[src/rtl/reset_sequencer_if.sv]
// Reset sequencer interface: key and software reset inputs, staggered reset
// outputs and status.
interface reset_sequencer_if #(
  parameter int unsigned NUM_CH = 3
);
  logic              key_n;
  logic              sw_req;
  logic [NUM_CH-1:0] rst_out;
  logic              ready;
  logic              key_db;
  logic [1:0]        reset_cause;

  modport master (
    output key_n, sw_req,
    input  rst_out, ready, key_db, reset_cause
  );

  modport slave (
    input  key_n, sw_req,
    output rst_out, ready, key_db, reset_cause
  );
endinterface

[src/rtl/reset_sequencer.sv]
// Power-on/user reset controller: holds NUM_CH reset domains, releases them in
// ascending order, and re-triggers on a debounced key or a software request.
module reset_sequencer #(
  parameter int unsigned NUM_CH          = 3,
  parameter int unsigned HOLD_CYCLES     = 16,
  parameter int unsigned STAGGER_CYCLES  = 4,
  parameter int unsigned DEBOUNCE_CYCLES = 1000,
  parameter int unsigned CNT_W           = 16
) (
  input logic              clk50,
  input logic              reset,
  reset_sequencer_if.slave bus
);

  localparam int unsigned IDX_W = (NUM_CH > 1) ? $clog2(NUM_CH) : 1;

  typedef enum logic [1:0] {ST_ASSERT, ST_RELEASE, ST_RUN} state_t;

  logic              sync1, sync2;
  logic              key_db, key_db_q;
  logic [CNT_W-1:0]  db_cnt;
  logic              key_fall, trig;

  state_t            state, state_n;
  logic [CNT_W-1:0]  cnt, cnt_n;
  logic [IDX_W-1:0]  idx, idx_n;
  logic [NUM_CH-1:0] rst_out, rst_out_n;
  logic              ready, ready_n;
  logic [1:0]        cause, cause_n;

  // Key synchroniser and debounce; key_db flips only after a stable run
  always_ff @(posedge clk50 or posedge reset) begin
    if (reset) begin
      sync1    <= 1'b1;
      sync2    <= 1'b1;
      key_db   <= 1'b1;
      key_db_q <= 1'b1;
      db_cnt   <= '0;
    end else begin
      sync1    <= bus.key_n;
      sync2    <= sync1;
      key_db_q <= key_db;
      if (sync2 != key_db) begin
        if (db_cnt == CNT_W'(DEBOUNCE_CYCLES - 1)) begin
          key_db <= ~key_db;
          db_cnt <= '0;
        end else begin
          db_cnt <= db_cnt + CNT_W'(1);
        end
      end else begin
        db_cnt <= '0;
      end
    end
  end

  assign key_fall = key_db_q & ~key_db;
  assign trig     = key_fall | bus.sw_req | ~key_db;

  // Sequencer state register
  always_ff @(posedge clk50 or posedge reset) begin
    if (reset) begin
      state   <= ST_ASSERT;
      cnt     <= '0;
      idx     <= '0;
      rst_out <= '1;
      ready   <= 1'b0;
      cause   <= 2'b00;
    end else begin
      state   <= state_n;
      cnt     <= cnt_n;
      idx     <= idx_n;
      rst_out <= rst_out_n;
      ready   <= ready_n;
      cause   <= cause_n;
    end
  end

  // Next-state and registered-output logic
  always_comb begin
    state_n   = state;
    cnt_n     = cnt;
    idx_n     = idx;
    rst_out_n = rst_out;
    ready_n   = ready;
    cause_n   = cause;

    // Only edge events record a cause; a held key does not overwrite it
    if (key_fall | bus.sw_req) cause_n = {bus.sw_req, key_fall};

    case (state)
      ST_ASSERT: begin
        rst_out_n = '1;
        ready_n   = 1'b0;
        if (trig) begin
          cnt_n = '0;
        end else if (cnt == CNT_W'(HOLD_CYCLES - 1)) begin
          rst_out_n[0] = 1'b0;
          cnt_n        = '0;
          idx_n        = IDX_W'(1);
          if (NUM_CH == 1) begin
            state_n = ST_RUN;
            ready_n = 1'b1;
          end else begin
            state_n = ST_RELEASE;
          end
        end else begin
          cnt_n = cnt + CNT_W'(1);
        end
      end
      ST_RELEASE: begin
        if (trig) begin
          state_n   = ST_ASSERT;
          rst_out_n = '1;
          ready_n   = 1'b0;
          cnt_n     = '0;
          idx_n     = '0;
        end else if (cnt == CNT_W'(STAGGER_CYCLES - 1)) begin
          for (int unsigned i = 0; i < NUM_CH; i++) begin
            if (idx == IDX_W'(i)) rst_out_n[i] = 1'b0;
          end
          cnt_n = '0;
          if (idx == IDX_W'(NUM_CH - 1)) begin
            state_n = ST_RUN;
            ready_n = 1'b1;
          end else begin
            idx_n = idx + IDX_W'(1);
          end
        end else begin
          cnt_n = cnt + CNT_W'(1);
        end
      end
      ST_RUN: begin
        if (trig) begin
          state_n   = ST_ASSERT;
          rst_out_n = '1;
          ready_n   = 1'b0;
          cnt_n     = '0;
          idx_n     = '0;
        end
      end
      default: begin
        state_n   = ST_ASSERT;
        rst_out_n = '1;
        ready_n   = 1'b0;
        cnt_n     = '0;
        idx_n     = '0;
      end
    endcase
  end

  assign bus.rst_out     = rst_out;
  assign bus.ready       = ready;
  assign bus.key_db      = key_db;
  assign bus.reset_cause = cause;

endmodule

[src/flat_wrapper.sv]
// flat-port wrapper written by rule: the top's interface ports become plain ports
module reset_sequencer_flat 
#(
  parameter int unsigned NUM_CH          = 3,
  parameter int unsigned HOLD_CYCLES     = 16,
  parameter int unsigned STAGGER_CYCLES  = 4,
  parameter int unsigned DEBOUNCE_CYCLES = 1000,
  parameter int unsigned CNT_W           = 16
)
  (clk50, reset, bus_key_n, bus_sw_req, bus_rst_out, bus_ready, bus_key_db, bus_reset_cause);
  reset_sequencer_if #(.NUM_CH(NUM_CH)) bus_i ();
  input logic clk50;
  input logic reset;
  input wire logic [$bits(bus_i.key_n)-1:0] bus_key_n;
  input wire logic [$bits(bus_i.sw_req)-1:0] bus_sw_req;
  output wire logic [$bits(bus_i.rst_out)-1:0] bus_rst_out;
  output wire logic [$bits(bus_i.ready)-1:0] bus_ready;
  output wire logic [$bits(bus_i.key_db)-1:0] bus_key_db;
  output wire logic [$bits(bus_i.reset_cause)-1:0] bus_reset_cause;
  assign bus_i.key_n = bus_key_n;
  assign bus_i.sw_req = bus_sw_req;
  assign bus_rst_out = bus_i.rst_out;
  assign bus_ready = bus_i.ready;
  assign bus_key_db = bus_i.key_db;
  assign bus_reset_cause = bus_i.reset_cause;
  reset_sequencer #(.NUM_CH(NUM_CH), .HOLD_CYCLES(HOLD_CYCLES), .STAGGER_CYCLES(STAGGER_CYCLES), .DEBOUNCE_CYCLES(DEBOUNCE_CYCLES), .CNT_W(CNT_W)) u_core (.clk50(clk50), .reset(reset), .bus(bus_i));
endmodule
[config.mk]
export PLATFORM = ihp-sg13g2
export DESIGN_NAME = reset_sequencer_flat
export DESIGN_NICKNAME = d
export VERILOG_FILES = /design/src/rtl/reset_sequencer_if.sv /design/src/rtl/reset_sequencer.sv /design/src/flat_wrapper.sv
export SDC_FILE = /design/constraint.sdc
export NUM_CORES = 1
export LEC_CHECK = 0
export ABC_AREA = 1
export BUFFER_PORTS_ARGS = -buffer_cell sg13g2_buf_2
export CORE_MARGIN = 35
export CORE_UTILIZATION = 64
export CTS_BUF_LIST = sg13g2_buf_16
export CTS_CLUSTER_DIAMETER = 50
export CTS_CLUSTER_SIZE = 7
export DETAILED_ROUTE_END_ITERATION = 10
export PLACE_DENSITY_LB_ADDON = 0.15
export SYNTH_ARGS = -nofsm -noshare
export SYNTH_HDL_FRONTEND = slang
export SYNTH_SLANG_ARGS = --single-unit
[constraint.sdc]
create_clock -name clk50 -period 3.2 [get_ports clk50]
set_clock_uncertainty 0.1 [all_clocks]
set_input_delay 0.64 -clock clk50 [delete_from_list [all_inputs] [get_ports clk50]]
set_output_delay 0.64 -clock clk50 [all_outputs]
set_load 0.01 [all_outputs]
==> results.cfg <==
[outcome]
outcome = completed

[logic_synthesis]
syn_area_mm2 = 0.00404
synthDistinctLibCells = 24
synth-seq-cells = 46
syn-num-nets = 268
yosysSeqAreaShare_pct = 55.8
syn_inst = 264
ys_warn_count = 1
syn_area_per_cell_um2 = 15.3
synth_ff_type = dfrbpq_1

[grt]
grt_antenna_before_repair = 0
grt_overflow = 0
grt_max_degree = 9
grtUsageTotal_pct = 3.84
first_global_vias = 1772
grt_pass1_wl_um = 10100

[clock_tree]
hold_buffers = 0
h-tree-depth = 3
cts.sink_count = 46
ctsResizeCount = 0
path_clk_slew_ns = 0.02
cts_max_path_buffers = 2
cts_made_buffers = 9
cts_root_buf = buf_16
insertion_delay_ns = 0.16
cts_tree = built
cts_setup_buffers = 0

[sta]
drv_slew = 0
fin_setup_tns_ns = 0
drv_fanout = 0
rsz0062_at_grt = no
hold_viol_final = 0
tightestPinTransition_ns = 0.252
relSlewSlack_pct = 90.0
final.min_clock_period_ns = 1.74
post-route-period-util_pct = 54.3
fmax_ghz = 0.575
setup_viol = 0

[final_layout]
diodes = 0
layout_common_cells = inv_1 (51), dfrbpq_1 (46), nor2_1 (40)
finalInstanceArea_mm2 = 0.00460
drive_gt1_share_pct = 12.0
nets = 296
final_common_cell = inv_1
syn_to_final_growth_pct = 13.9

[critical_path]
crit_buf_inv = 4
reg2reg_from = u_core.db_cnt[0]
endpoint_kind = register
ff2ff_path_depth = 9
path_cells = buf_2, nor2_1, inv_1, nor3_2, inv_1, buf_1, nand2_1, nand2b_1, nor2b_1
r2r-end = u_core.db_cnt[15]
reg2reg_slack_ns = 1.58
worst_path_largest_cell_delay_ns = 0.22
cp-start-kind = input pin
crit_required_ns = 3.14
cpMostUsedCell = inv_1
crit_slowest_cell = nor3_2
critPathArrivalTime_ns = 1.68
crit_family = buffers and inverters
critPathKind = input pin to register
worstPathMaxFanout = 8

[route]
ant_nets = 0
first_pass_iters = 4
drt_iter0_drc = 118
routed_via_density = 5.95
wl_per_cell_um = 20.5
via_count = 1738
wl_um = 5980
drcViolationCount = 0

[placement]
place.gp.congestion = 0.489
postPlaceCellArea_mm2 = 0.00418
post-dp-hpwl_um = 4300
io_buffer_count = 10

[floorplan]
core_area_mm2 = 0.00599
die_y_um = 149
start_util_pct = 67.4
die_x_um = 149
taps = 0
io_pins = 11
placementRows = 20
die-area_mm2 = 0.0223

[power]
p_leak_nw = 118
power_density_mw_per_mm2 = 339
max-vdd-ir-drop_v = 0.00365

[worst_hold_path]
hp-start = u_core.sync1
whs_endpoint = u_core.sync2
min_path_cells = 0
min_path_type = register to register

[flow_run]
drv_cap = 0
## final cells by class
class / count / area (um2)
sequential: 46 / 2250
clock inverter: 2 / 10.9
clock buffer: 9 / 408
multi-input combinational: 167 / 1500
inverter: 50 / 274
fill: 248 / 1390
timing repair buffer: 18 / 149
## state kept, by name, summed over array words and instances, names as in the netlist
| register | flops |
|---|---|
| u_core.sync2 | 1 |
| u_core.bus.rst_out | 3 |
| u_core.db_cnt | 16 |
| u_core.bus.reset_cause | 2 |
| u_core.sync1 | 1 |
| u_core.key_db_q | 1 |
| u_core.state | 2 |
| u_core.bus.ready | 1 |
| u_core.bus.key_db | 1 |
| u_core.idx | 2 |
| u_core.cnt | 16 |
## worst reg2reg max path, delay by kind of cell, from the launching register on
kind | cells | stage delay [ns]
flops | 1 | 0.21
simple gates | 9 | 1.20
## per-layer routing
| metal | GRT usage, % | wire length, um | vias up |
|---|---|---|---|
| Metal3 | 6.25 | 2730 | 15 |
| Metal1 | - | - | 944 |
| Metal2 | 9.45 | 3210 | 779 |
| Metal4 | 0 | 36 | 0 |
| Metal5 | 0 | 0 | - |
## Yosys cell counts, types with 2 or more instances
| master | number | area (um2) |
|---|---|---|
| nand2_1 | 28 | 203 |
| nand3_1 | 16 | 145 |
| nor2_1 | 40 | 290 |
| a21oi_1 | 16 | 145 |
| nor2b_1 | 2 | 18.1 |
| nor3_1 | 19 | 172 |
| nor3_2 | 7 | 114 |
| inv_1 | 49 | 267 |
| nand4_1 | 3 | 32.7 |
| nor2_2 | 3 | 32.7 |
| o21ai_1 | 18 | 163 |
| nor4_1 | 3 | 32.7 |
| nand2_2 | 3 | 32.7 |
| nand2b_1 | 2 | 18.1 |
| dfrbpq_1 | 46 | 2250 |
## where the power goes
group / internal, W / total [W] / switching, W
Sequential: 0.000837 / 0.000857 / 0.0000199
Clock: 0.000410 / 0.000579 / 0.000169
Combinational: 0.0000389 / 0.000122 / 0.0000833
## how the worst max path moves through the flow
stage                     slack (ns)                 to  depth (start not counted)        from
after global routing            1.36     u_core.cnt[15]                          9  bus_sw_req
after detailed placement        1.32     u_core.cnt[15]                          9  bus_sw_req
after CTS                       1.48     u_core.cnt[15]                          9  bus_sw_req
after global placement          1.36    u_core.state[1]                         11  bus_sw_req
final                           1.46     u_core.cnt[15]                          9  bus_sw_req
after floorplan                 1.45  u_core.bus.key_db                          1       reset
## metrics by stage
step	util, %	instances	total power, W	setup WS (ns)	hold WS, ns
final	76.8	292	0.00156	1.46	0.0970
after CTS	76.8	292	0.00156	1.48	0.0961
after global routing	76.8	292	0.00160	1.36	0.0983
after global placement	69.8	281	0.000982	1.36	0.0920
after detailed placement	69.8	281	0.000985	1.32	0.0900
after floorplan	-	264	0.000950	1.45	0.0836
## cells by family after synthesis
logic type	synth area share, %
mux	0.450
xor+xnor	0.719
simple gates	28.1
compound gates	7.96
buf+inv	6.97
flops	55.8
Power figures use the tool's default switching activity.
